**config.mk**
```make
export PLATFORM = asap7
export DESIGN_NAME = apb_downsizer_n
export DESIGN_NICKNAME = d
export VERILOG_FILES = /design/src/rtl/apb_downsizer_n.sv
export SDC_FILE = /design/constraint.sdc
export NUM_CORES = 1
export LEC_CHECK = 0
export ABC_AREA = 1
export BUFFER_PORTS_ARGS = -buffer_cell BUFx2_ASAP7_75t_R
export CORE_MARGIN = 0.5
export CORE_UTILIZATION = 45
export CORNER = TC
export CTS_BUF_LIST = BUFx2_ASAP7_75t_R
export CTS_CLUSTER_DIAMETER = 8
export DETAILED_ROUTE_END_ITERATION = 8
export HOLD_SLACK_MARGIN = 10.0
export PLACE_DENSITY = 0.79
export SLEW_MARGIN = 25
export SYNTH_ARGS = -nofsm -noshare
export SYNTH_HDL_FRONTEND = slang
export SYNTH_SLANG_ARGS = --single-unit
```
**constraint.sdc**
```tcl
# times in ps, capacitances in fF
create_clock -name pclk -period 660 [get_ports pclk]
set_clock_uncertainty 5 [all_clocks]
set_input_delay 132 -clock pclk [delete_from_list [all_inputs] [get_ports pclk]]
set_output_delay 132 -clock pclk [all_outputs]
set_load 5 [all_outputs]
```
**src/rtl/apb_downsizer_n.sv**
```systemverilog
// APB width converter: one wide upstream transfer becomes N narrow downstream beats.
// Optional zero-strobe beat skipping is enabled by defining APB_DOWNSIZER_SKIP_EN.
module apb_downsizer_n #(
  parameter int ADDR_W     = 32,
  parameter int DATA_W_IN  = 32,
  parameter int DATA_W_OUT = 16
) (
  input  logic                    pclk,
  input  logic                    preset_n,
  input  logic                    psel_i,
  input  logic                    penable_i,
  input  logic                    pwrite_i,
  input  logic [ADDR_W-1:0]       paddr_i,
  input  logic [DATA_W_IN-1:0]    pwdata_i,
  input  logic [DATA_W_IN/8-1:0]  pstrb_i,
  output logic [DATA_W_IN-1:0]    prdata_o,
  output logic                    pready_o,
  output logic                    pslverr_o,
  output logic                    psel_o,
  output logic                    penable_o,
  output logic                    pwrite_o,
  output logic [ADDR_W-1:0]       paddr_o,
  output logic [DATA_W_OUT-1:0]   pwdata_o,
  output logic [DATA_W_OUT/8-1:0] pstrb_o,
  input  logic [DATA_W_OUT-1:0]   prdata_i,
  input  logic                    pready_i,
  input  logic                    pslverr_i
);

  localparam int N  = DATA_W_IN / DATA_W_OUT;
  localparam int IB = DATA_W_IN / 8;
  localparam int OB = DATA_W_OUT / 8;
  localparam int BW = $clog2(N);

`ifdef APB_DOWNSIZER_SKIP_EN
  localparam bit SKIP_EN = 1'b1;
`else
  localparam bit SKIP_EN = 1'b0;
`endif

  typedef enum logic [1:0] {IDLE, SETUP, ACCESS, DONE} state_t;

  state_t                 state_q, state_d;
  logic [BW-1:0]          beat_q, beat_d;
  logic [ADDR_W-1:0]      base_q, base_d;
  logic                   write_q, write_d;
  logic [DATA_W_IN-1:0]   wdata_q, wdata_d;
  logic [IB-1:0]          strb_q, strb_d;
  logic [DATA_W_IN-1:0]   rdata_q, rdata_d;
  logic                   err_q, err_d;

  logic                   psel_q, psel_d;
  logic                   penable_q, penable_d;
  logic                   pwrite_q, pwrite_d;
  logic [ADDR_W-1:0]      paddr_q, paddr_d;
  logic [DATA_W_OUT-1:0]  pwdata_q, pwdata_d;
  logic [OB-1:0]          pstrb_q, pstrb_d;
  logic                   pready_q, pready_d;
  logic                   pslverr_q, pslverr_d;

  logic [BW:0]            nxt;
  logic                   active;

  // Lowest beat index >= from that must be issued; N means no beat is left.
  function automatic logic [BW:0] first_beat(input logic [IB-1:0] strb, input logic [BW:0] from);
    logic [BW:0] res;
    logic        live;
    res = (BW+1)'(N);
    for (int i = N-1; i >= 0; i--) begin
      live = (strb[i*OB +: OB] != '0) || !SKIP_EN;
      if (((BW+1)'(i) >= from) && live) begin
        res = (BW+1)'(i);
      end
    end
    return res;
  endfunction

  always_comb begin
    state_d = state_q;
    beat_d  = beat_q;
    base_d  = base_q;
    write_d = write_q;
    wdata_d = wdata_q;
    strb_d  = strb_q;
    rdata_d = rdata_q;
    err_d   = err_q;
    nxt     = '0;

    case (state_q)
      IDLE: begin
        if (psel_i && penable_i) begin
          base_d  = paddr_i & ~ADDR_W'(IB-1);
          write_d = pwrite_i;
          wdata_d = pwdata_i;
          strb_d  = pstrb_i;
          rdata_d = '0;
          err_d   = 1'b0;
          nxt     = first_beat(pstrb_i, '0);
          if (nxt == (BW+1)'(N)) begin
            state_d = DONE;
          end else begin
            beat_d  = nxt[BW-1:0];
            state_d = SETUP;
          end
        end
      end
      SETUP: begin
        state_d = ACCESS;
      end
      ACCESS: begin
        if (pready_i) begin
          // An error aborts the remaining beats and leaves the read lane uncaptured.
          if (pslverr_i) begin
            err_d   = 1'b1;
            state_d = DONE;
          end else begin
            if (!write_q) begin
              rdata_d[beat_q*DATA_W_OUT +: DATA_W_OUT] = prdata_i;
            end
            nxt = first_beat(strb_q, {1'b0, beat_q} + (BW+1)'(1));
            if (nxt == (BW+1)'(N)) begin
              state_d = DONE;
            end else begin
              beat_d  = nxt[BW-1:0];
              state_d = SETUP;
            end
          end
        end
      end
      DONE: begin
        state_d = IDLE;
      end
      default: begin
        state_d = IDLE;
      end
    endcase
  end

  // Outputs are decoded from the next state so that every port comes from a flop.
  always_comb begin
    active    = (state_d == SETUP) || (state_d == ACCESS);
    psel_d    = active;
    penable_d = (state_d == ACCESS);
    pwrite_d  = active && write_d;
    paddr_d   = '0;
    pwdata_d  = '0;
    pstrb_d   = '0;
    if (active) begin
      paddr_d  = base_d + (ADDR_W'(beat_d) * ADDR_W'(OB));
      pwdata_d = wdata_d[beat_d*DATA_W_OUT +: DATA_W_OUT];
      pstrb_d  = strb_d[beat_d*OB +: OB];
    end
    pready_d  = (state_d == DONE);
    pslverr_d = (state_d == DONE) && err_d;
  end

  always_ff @(posedge pclk) begin
    if (!preset_n) begin
      state_q   <= IDLE;
      beat_q    <= '0;
      base_q    <= '0;
      write_q   <= 1'b0;
      wdata_q   <= '0;
      strb_q    <= '0;
      rdata_q   <= '0;
      err_q     <= 1'b0;
      psel_q    <= 1'b0;
      penable_q <= 1'b0;
      pwrite_q  <= 1'b0;
      paddr_q   <= '0;
      pwdata_q  <= '0;
      pstrb_q   <= '0;
      pready_q  <= 1'b0;
      pslverr_q <= 1'b0;
    end else begin
      state_q   <= state_d;
      beat_q    <= beat_d;
      base_q    <= base_d;
      write_q   <= write_d;
      wdata_q   <= wdata_d;
      strb_q    <= strb_d;
      rdata_q   <= rdata_d;
      err_q     <= err_d;
      psel_q    <= psel_d;
      penable_q <= penable_d;
      pwrite_q  <= pwrite_d;
      paddr_q   <= paddr_d;
      pwdata_q  <= pwdata_d;
      pstrb_q   <= pstrb_d;
      pready_q  <= pready_d;
      pslverr_q <= pslverr_d;
    end
  end

  assign psel_o    = psel_q;
  assign penable_o = penable_q;
  assign pwrite_o  = pwrite_q;
  assign paddr_o   = paddr_q;
  assign pwdata_o  = pwdata_q;
  assign pstrb_o   = pstrb_q;
  assign prdata_o  = rdata_q;
  assign pready_o  = pready_q;
  assign pslverr_o = pslverr_q;

endmodule

```
==> results of run 1 <==
## cell usage in the layout, fill, tap and decap left out, drive strengths merged
| cell type | Yosys | final |
|---|---|---|
| AND2 | 28 | 28 |
| AND3 | 46 | 46 |
| AO21 | 82 | 82 |
| AO32 | 2 | 2 |
| AOI21 | 15 | 15 |
| BUF | 51 | 206 |
| CKINVDC | 0 | 6 |
| DFFHQN | 160 | 160 |
| INV | 167 | 176 |
| NAND2 | 109 | 109 |
| NAND3 | 10 | 10 |
| NOR2 | 204 | 204 |
| NOR3 | 3 | 3 |
| OA21 | 23 | 23 |
| OAI21 | 108 | 108 |
| OR2 | 1 | 1 |
| XOR2 | 6 | 6 |
## worst max path at each step
stage	end	slack, ps	depth (start not counted)
finish	paddr_o[20]	223	10
global route	paddr_o[20]	204	10
CTS	paddr_o[20]	222	10
detailed placement	paddr_o[14]	156	10
global placement	paddr_o[14]	162	10
floorplan	paddr_o[15]	266	12
## routing by layer
layer	wire length (um)	share of wire [%]
M2	878	39
M3	1090	48
M4	195	8.6
M5	102	4.5
M6	0	0
M7	0	0
## Yosys cell counts
master    count  area (um^2)
NAND2x2       8        1.166
DFFHQNx1    160        46.66
BUFx6f        1       0.1458
BUFx4f        3       0.3499
XOR2x1        1       0.1750
AOI21x1      15        1.750
NAND3x1       9        1.443
NOR2x1      195        17.06
OAI21x1     108        12.60
OR2x2         1      0.08748
XOR2x2        5       0.8019
BUFx12f       3       0.7873
NOR3x1        3       0.4811
AND3x1       46        4.024
AO32x1        2       0.2333
INVx3         1      0.07290
BUFx2        30        2.187
OA21x2       23        2.347
NOR2x2        9        1.312
INVx2         6       0.3499
BUFx3        13        1.137
BUFx5         1       0.1166
AO21x1       82        7.173
NAND3x2       1       0.2916
INVx1       160        6.998
NAND2x1     101        8.835
AND2x2       28        2.449
## cell type report
cell class / count / area, um^2
well taps: 120 / 3.499
multi-input cells: 637 / 62.23
clock inverters: 15 / 3.281
clock buffers: 17 / 1.239
fillers: 1369 / 125.3
inverters: 167 / 7.436
flip-flops and latches: 160 / 46.66
repair buffers: 189 / 14.57
## critical path, stage by stage, from the launching register on
cell and delay [ps]:
DFFHQNx1 78, NAND2x2 26, BUFx3 85, OAI21x1 28, OAI21x1 24, NOR2x2 35, NAND2x2 31, NOR2x2 33
NAND2x1 30, OAI21x1 15, AOI21x1 15
## registers in the layout (all words and copies together), names as in the netlist
| register | flops |
|---|---|
| base_q | 32 |
| pstrb_o | 2 |
| state_q | 2 |
| strb_q | 4 |
| psel_o | 1 |
| write_q | 1 |
| pwdata_o | 16 |
| prdata_o | 32 |
| pwrite_o | 1 |
| pslverr_o | 1 |
| paddr_o | 32 |
| wdata_q | 32 |
| beat_q | 1 |
| err_q | 1 |
| penable_o | 1 |
| pready_o | 1 |
## through the flow
stage	hold slack, ps	utilization (%)	worst slack [ps]	std cells
floorplan	53.20	-	266.4	1015
global placement	54.54	50.62	161.6	1271
detailed placement	54.65	50.62	156.5	1271
CTS	48.22	52.33	222.3	1303
global route	44.22	52.58	203.6	1305
finish	51.70	52.58	223.0	1305
## power by group
part	switching [mW]	internal [mW]
clock network	0.139	0.0497
logic	0.0990	0.0569
registers	0.00875	0.311
## cell families after synthesis
logic type | Yosys count | synth area share, %
buffers and inverters | 218 | 10.03
and+or+nand+nor | 401 | 30.70
xor gates and xnor gates | 6 | 0.8071
DFF | 160 | 38.55
AOI/OAI and AO/OA | 230 | 19.91
==> flow_summary.json, run 1 <==
{
  "status": "completed",
  "dpl.hpwl_um": 1666,
  "dieArea_um2": 302.7,
  "io_buffers": 175,
  "core_area_um2": 264.2,
  "ys_seq_area_share_pct": 38.55,
  "place.gp.congestion": 0.6015,
  "grt_pass1_vias": 7972,
  "htreeDepth": 4,
  "drv_slew": 0,
  "hold_buffers": 0,
  "crit_start": "state_q[0]",
  "syn2layout_area_growth_pct": 14.77,
  "crit_type": "reg -> reg",
  "root_buffer": "BUFx2",
  "p_total_uw": 664.3,
  "timing.max_cap.violations": 0,
  "stdcell_area_um2": 138.9,
  "syn_area_um2": 121.0,
  "min_path_type": "in -> reg",
  "ant_nets": 0,
  "grt_max_degree": 76,
  "min_path_cells": 3,
  "p_leak_nw": 113.2,
  "cp-end-kind": "flip-flop",
  "clkSinkCount": 160,
  "min-delay-start": "paddr_i[26]",
  "yosysWarnings": 1,
  "viasPerCell": 6.336,
  "avgSynthCellArea_um2": 0.1192,
  "grtUsageTotal_pct": 9.237,
  "arrival_ps": 506,
  "r2r_slack_ps": 223,
  "hold_viol_final": 0,
  "ctsResizeCount": 0,
  "timing.rr.start": "state_q[0]",
  "layout-drive-gt1-share_pct": 25.65,
  "tightest_slew_ps": 189.3,
  "synth_nets": 1106,
  "cts_buffer_depth": 2,
  "placed_cell_area_um2": 133.7,
  "clk_latency_ps": 95,
  "ir_drop_mv": 1.758,
  "cts_buffers": 17,
  "row_count": 60,
  "finalCriticalPeriod_ps": 437.0,
  "ys_types": 27,
  "fmax_ghz": 2.288,
  "nets": 1263,
  "netlist_instances": 1015,
  "cts_setup_buffers": 0,
  "rsz0062_at_grt": "no",
  "finalCritPeriodShare_pct": 66.21,
  "vias": 8268,
  "setup_violations": 0,
  "critPathLaunchType": "flip-flop",
  "ys_ff_latch": 160,
  "first_pass_iters": 4,
  "dr.first_iter.drc_count": 163,
  "route.detailed.drc": 0,
  "totalWireLength_um": 2267,
  "worstPathRequired_ps": 729,
  "wire_per_inst_um": 1.737,
  "slew_headroom_pct": 40.83,
  "start_util_pct": 45.81,
  "grt_pass1_wl_um": 3624,
  "regToRegEndpoint": "paddr_o[20]",
  "io_pins": 178,
  "rr_worst_depth": 10,
  "powerDensity_nw_per_um2": 4783,
  "hold_end": "base_q[26]",
  "num_antenna_cells": 0,
  "grt_util_m3_pct": 18.18,
  "die_y_um": 17.40,
  "grtUsagem4_pct": 2.999,
  "cts_tree": "done",
  "crit_fanout": 49,
  "gr-total-overflow": 0,
  "die_w_um": 17.40,
  "path_clk_slew_ps": 55,
  "use_m2_pct": 21.04,
  "setup-tns-final_ps": 0,
  "busiest_layer": "M2"
}
Power figures use the tool's default switching activity.
==> run 2, diff against run 1 <==
--- a/config.mk
+++ b/config.mk
@@ -14,7 +14,7 @@
 export CTS_CLUSTER_DIAMETER = 8
 export DETAILED_ROUTE_END_ITERATION = 8
 export HOLD_SLACK_MARGIN = 10.0
-export PLACE_DENSITY = 0.79
+export PLACE_DENSITY = 0.82
 export SLEW_MARGIN = 25
 export SYNTH_ARGS = -nofsm -noshare
 export SYNTH_HDL_FRONTEND = slang
==> constraint.sdc (replaced) <==
# times in ps, capacitances in fF
create_clock -name pclk -period 370 [get_ports pclk]
set_clock_uncertainty 5 [all_clocks]
set_input_delay 74 -clock pclk [delete_from_list [all_inputs] [get_ports pclk]]
set_output_delay 74 -clock pclk [all_outputs]
set_load 5 [all_outputs]
==> flow_summary.json, run 2 (synthesis results as in run 1) <==
{
  "clk_latency_ps": 91,
  "dpl.hpwl_um": 1743,
  "start_util_pct": 45.81,
  "die_w_um": 17.40,
  "die_y_um": 17.40,
  "p_leak_nw": 130.6,
  "p_total_mw": 1.191,
  "layout_common_cells": "BUFx2 (271), NOR2x1 (194), DFFHQNx1 (160)",
  "switching_share_pct": 35.83,
  "cts_buffer_depth": 2,
  "timing.rr.start": "state_q[0]",
  "num_antenna_cells": 0,
  "min_path_type": "in -> reg",
  "power_frac_seq_pct": 47.9,
  "grtUsageTotal_pct": 9.711,
  "gr-total-overflow": 0,
  "grt_max_degree": 78,
  "tightest_slew_ps": 193.1,
  "status": "completed",
  "io_pins": 178,
  "stdcell_area_um2": 151.2,
  "min-delay-start": "paddr_i[4]",
  "cts_tree": "done",
  "root_buffer": "BUFx2",
  "ant_nets": 0,
  "finalCriticalPeriod_ps": 367.5,
  "dr.first_iter.drc_count": 157,
  "fmax_ghz": 2.721,
  "clkSinkCount": 160,
  "layout-drive-gt1-share_pct": 34.01,
  "slew_headroom_pct": 39.64,
  "p_int_uw": 764.3,
  "cp-end-kind": "flip-flop",
  "clkPwrFrac_pct": 25.4,
  "finalCritPeriodShare_pct": 99.32,
  "critPathLaunchType": "flip-flop",
  "timing.hold.ws_ps": 16.25,
  "wl_m4_um": 186,
  "core_area_um2": 264.2,
  "crit_start": "state_q[0]",
  "wl_m2_um": 927,
  "powerDensity_nw_per_um2": 7878,
  "route.detailed.drc": 0,
  "io_buffers": 175,
  "grt_pass1_vias": 8487,
  "vias": 8851,
  "wire_per_inst_um": 1.669,
  "cts_buffers": 17,
  "placed_cell_area_um2": 139.3,
  "crit_fanout": 77,
  "hold_viol_final": 0,
  "nets": 1410,
  "p_comb_share_pct": 26.8,
  "timing.max_cap.violations": 0,
  "drv_slew": 0,
  "crit_type": "reg -> reg",
  "ir_drop_mv": 2.596,
  "htreeDepth": 4,
  "route.m3.wl_um": 1229,
  "power_switching_uw": 426.8,
  "pre_cts_slack_ps": 0.6359,
  "layout_commonest_cell": "BUFx2",
  "syn2layout_area_growth_pct": 24.95,
  "rsz0062_at_grt": "yes",
  "totalWireLength_um": 2423,
  "dieArea_um2": 302.7,
  "first_pass_iters": 3,
  "setup_slack_ps": 2.510,
  "row_count": 60,
  "fin_util_pct": 57.24,
  "arrival_ps": 438,
  "worstPathRequired_ps": 441,
  "setup_violations": 0,
  "path_clk_slew_ps": 53,
  "grt_pass1_wl_um": 3845,
  "viasPerCell": 6.096,
  "place.gp.congestion": 0.5823,
  "fillerInstances": 1297
}
-- run 2: cell types whose count changed in the layout (fill, tap and decap cells not counted), moves of 3 or more --
| cell | change |
|---|---|
| BUFx12f | +3 |
| BUFx2 | +79 |
| BUFx3 | +52 |
| BUFx6f | +12 |
| CKINVDCx10 | -4 |
| INVx4 | +3 |
| INVx8 | -3 |
-- run 2: area by class of cell --
class / instances / area (um^2) / share of cell area, %
well taps: 120 / 3.499 / 2.314
repair buffers: 336 / 27.26 / 18.03
inverters: 167 / 7.450 / 4.927
clock inverters: 15 / 2.770 / 1.832
clock buffers: 17 / 1.239 / 0.8195
flip-flops and latches: 160 / 46.66 / 30.85
multi-input cells: 637 / 62.34 / 41.23
-- run 2: what timing repair did --
action                     CTS  global route
hold buffers                68            11
setup buffers                0            16
resized for setup            0             9
hold endpoints to repair    82            10
setup endpoints to repair    0            24
-- run 2: final timing paths --
| kind | depth (start not counted) | to | slack, ps |
|---|---|---|---|
| worst min-delay path | 4 | base_q[4] | 16 |
| worst min register to register | 2 | base_q[0] | 54 |
| worst max-delay path | 8 | pslverr_o | 3 |
| worst max register to register | 8 | pslverr_o | 3 |
-- run 2: per-layer routing --
metal / up-vias / share of wire [%] / GRT usage (%)
M1: 3736 / - / -
M6: 0 / 0 / 0
M3: 402 / 51 / 20.15
M4: 112 / 7.7 / 2.791
M5: 0 / 3.3 / 2.535
M2: 4601 / 38 / 21.79
M7: - / 0 / 0
-- run 2: power groups by stage --
stage	Combinational, mW	Sequential (mW)	Clock (mW)
3_3_place_gp	0.295	0.594	0
3_5_place_dp	0.297	0.594	0
5_1_grt	0.333	0.572	0.324
2_1_floorplan	0.229	0.592	0
6_report	0.319	0.570	0.302
4_1_cts	0.311	0.570	0.307
-- run 2: stage by stage --
stage	std cells	setup TNS, ps
after floorplan	1015	0
after global placement	1324	0
after detailed placement	1324	0
after CTS	1424	0
after global routing	1452	-6.393
final	1452	0
-- run 2: critical path: stages (launching register included) --
cell,delay [ps]
DFFHQNx1,77
NAND2x2,27
INVx3,12
NAND2x2,16
BUFx6f,23
BUFx8,38
AO32x1,51
BUFx2,22
AND3x1,22
==> run 3, diff against run 2 <==
--- a/config.mk
+++ b/config.mk
@@ -5,7 +5,6 @@
 export SDC_FILE = /design/constraint.sdc
 export NUM_CORES = 1
 export LEC_CHECK = 0
-export ABC_AREA = 1
 export BUFFER_PORTS_ARGS = -buffer_cell BUFx2_ASAP7_75t_R
 export CORE_MARGIN = 0.5
 export CORE_UTILIZATION = 45
@@ -14,7 +13,8 @@
 export CTS_CLUSTER_DIAMETER = 8
 export DETAILED_ROUTE_END_ITERATION = 8
 export HOLD_SLACK_MARGIN = 10.0
-export PLACE_DENSITY = 0.82
+export PLACE_DENSITY = 0.83
+export REMOVE_ABC_BUFFERS = 1
 export SLEW_MARGIN = 25
 export SYNTH_ARGS = -nofsm -noshare
 export SYNTH_HDL_FRONTEND = slang
==> flow_summary.json, run 3 <==
{
  "synth_top_cell_by_area": "DFFHQNx1",
  "dieArea_um2": 257.6,
  "core_area_um2": 222.1,
  "tightest_slew_ps": 123.3,
  "first_pass_iters": 3,
  "setup-tns-final_ps": 0,
  "ant_nets": 0,
  "finalCriticalPeriod_ps": 362.2,
  "grt_pass1_vias": 7275,
  "vias": 7657,
  "row_count": 55,
  "async_flop_share_pct": 0,
  "synth.most_common_cell": "DFFHQNx1",
  "rsz0062_at_grt": "no",
  "fmax_ghz": 2.761,
  "gr-total-overflow": 0,
  "min_path_type": "in -> reg",
  "syn_area_um2": 101.9,
  "crit_chain": "AND4x2 -> BUFx6f -> OR4x1 -> NAND2x1 -> AND4x1 -> AND3x1 -> BUFx6f -> AO21x1 -> AND3x1",
  "root_buffer": "BUFx2",
  "layout_commonest_cell": "BUFx2",
  "syn2layout_area_growth_pct": 25.94,
  "dr.first_iter.drc_count": 141,
  "arrival_ps": 430,
  "crit_path_top_delay_cell": "DFFHQNx1",
  "netlist_instances": 799,
  "totalWireLength_um": 2055,
  "viasPerCell": 6.429,
  "fillerInstances": 1098,
  "yosysWarnings": 1,
  "cts_tree": "done",
  "start_util_pct": 45.88,
  "synth_top_area_share_pct": 45.78,
  "avgSynthCellArea_um2": 0.1276,
  "pre_cts_slack_ps": -23.73,
  "hold_viol_final": 0,
  "cts_buffer_depth": 2,
  "setup_slack_ps": 7.755,
  "p_total_mw": 1.001,
  "place.gp.congestion": 0.5665,
  "ys_seq_area_share_pct": 45.78,
  "htreeDepth": 4,
  "worstPathRequired_ps": 438,
  "slew_headroom_pct": 61.48,
  "dpl.hpwl_um": 1421,
  "drv_slew": 0,
  "clkSinkCount": 160,
  "crit_fanout": 12,
  "critPathLaunchType": "flip-flop",
  "setup_violations": 0,
  "fin_util_pct": 57.78,
  "timing.max_cap.violations": 0,
  "io_pins": 178,
  "synth-main-ff-cell": "DFFHQNx1",
  "layout_common_cells": "BUFx2 (251), DFFHQNx1 (160), INVx1 (109)",
  "nets": 1159,
  "p_leak_nw": 125.8,
  "grt_pass1_wl_um": 3201,
  "clk_latency_ps": 87,
  "route.detailed.drc": 0,
  "cp-end-kind": "flip-flop",
  "grtUsageTotal_pct": 9.403,
  "yosys-top-cells-count": "DFFHQNx1 (160), INVx1 (109), NOR2x1 (88)",
  "grt_max_degree": 83,
  "io_buffers": 175,
  "die_y_um": 16.05,
  "num_antenna_cells": 0,
  "die_w_um": 16.05,
  "cts_buffers": 17,
  "wire_per_inst_um": 1.725,
  "powerDensity_nw_per_um2": 7795,
  "ys_ff_latch": 160,
  "yosys-top-cells-area": "DFFHQNx1 (46%), NOR2x1 (7.6%), OA211x2 (6.0%)",
  "layout-drive-gt1-share_pct": 47.27,
  "status": "completed",
  "finalCritPeriodShare_pct": 97.90,
  "path_clk_slew_ps": 48,
  "ir_drop_mv": 2.855,
  "ys_types": 34,
  "crit_type": "reg -> reg",
  "cp_slowest_stage_delay_ps": 67
}
-- run 3: cell count changes in the layout (fill, tap and decap cells not counted), moves of 19 or more --
cell     delta
OA211x2    +52
BUFx2      -20
NAND2x1    -48
OAI21x1   -104
OA21x2     +19
AND2x2     +37
INVx1      -49
NOR2x1    -106
AO21x1     -23
-- run 3: cell type report --
type                    instances  area, um^2  area share, %
repair buffers                299       23.50          18.31
well taps                     110       3.208          2.499
multi-input cells             480       46.34          36.10
clock buffers                  17       1.239         0.9656
clock inverters                15       2.581          2.011
flip-flops and latches        160       46.66          36.35
inverters                     110       4.826          3.760
-- run 3: per-stage QoR --
stage | cell area (um^2) | hold WS [ps] | instances
5_1_grt | 128.3 | 11.19 | 1191
3_5_place_dp | 120.0 | 53.22 | 1097
3_3_place_gp | 120.0 | 53.30 | 1097
4_1_cts | 126.7 | 10.05 | 1169
2_1_floorplan | 97.72 | 51.78 | 749
6_report | 128.3 | 18.97 | 1191
-- run 3: cell families after synthesis --
kind of cell,after synthesis,share of synthesized area [%]
buf+inv,160,8.856
simple gates,304,27.11
compound gates,167,17.00
flops,160,45.78
xor+xnor,8,1.259
-- run 3: timing repair --
action | in CTS | in global routing
resized for setup | 0 | 0
hold buffers | 40 | 19
endpoints found under the hold margin | 57 | 19
setup endpoints to repair | 0 | 32
setup buffers | 0 | 2
-- run 3: path summary, 6_finish.rpt --
kind | start | end | slack, ps | cells after the start
min | paddr_i[29] | base_q[29] | 19 | 3
min reg2reg | base_q[0] | base_q[0] | 53 | 2
max reg2reg | state_q[1] | paddr_o[30] | 8 | 9
max | state_q[1] | paddr_o[30] | 8 | 9
-- run 3: per-layer routing --
layer	global-route usage (%)	wire, um	vias up
M7	0	0	-
M6	0	0	0
M5	3.215	87	0
M4	3.164	175	102
M3	19.03	1017	460
M2	20.49	776	3967
M1	-	-	3128
-- run 3: power by group --
group          internal, mW  total, mW  switching (mW)
Clock                0.0732      0.284           0.211
Combinational        0.0836      0.170          0.0865
Sequential            0.535      0.546          0.0113
Total                 0.692       1.00           0.309
-- run 3: worst max-delay path, delay by kind of cell, from the launching register on --
family	cells	cell delay, ps
compound gates	1	18
buf+inv	2	53
flops	1	67
simple gates	6	199
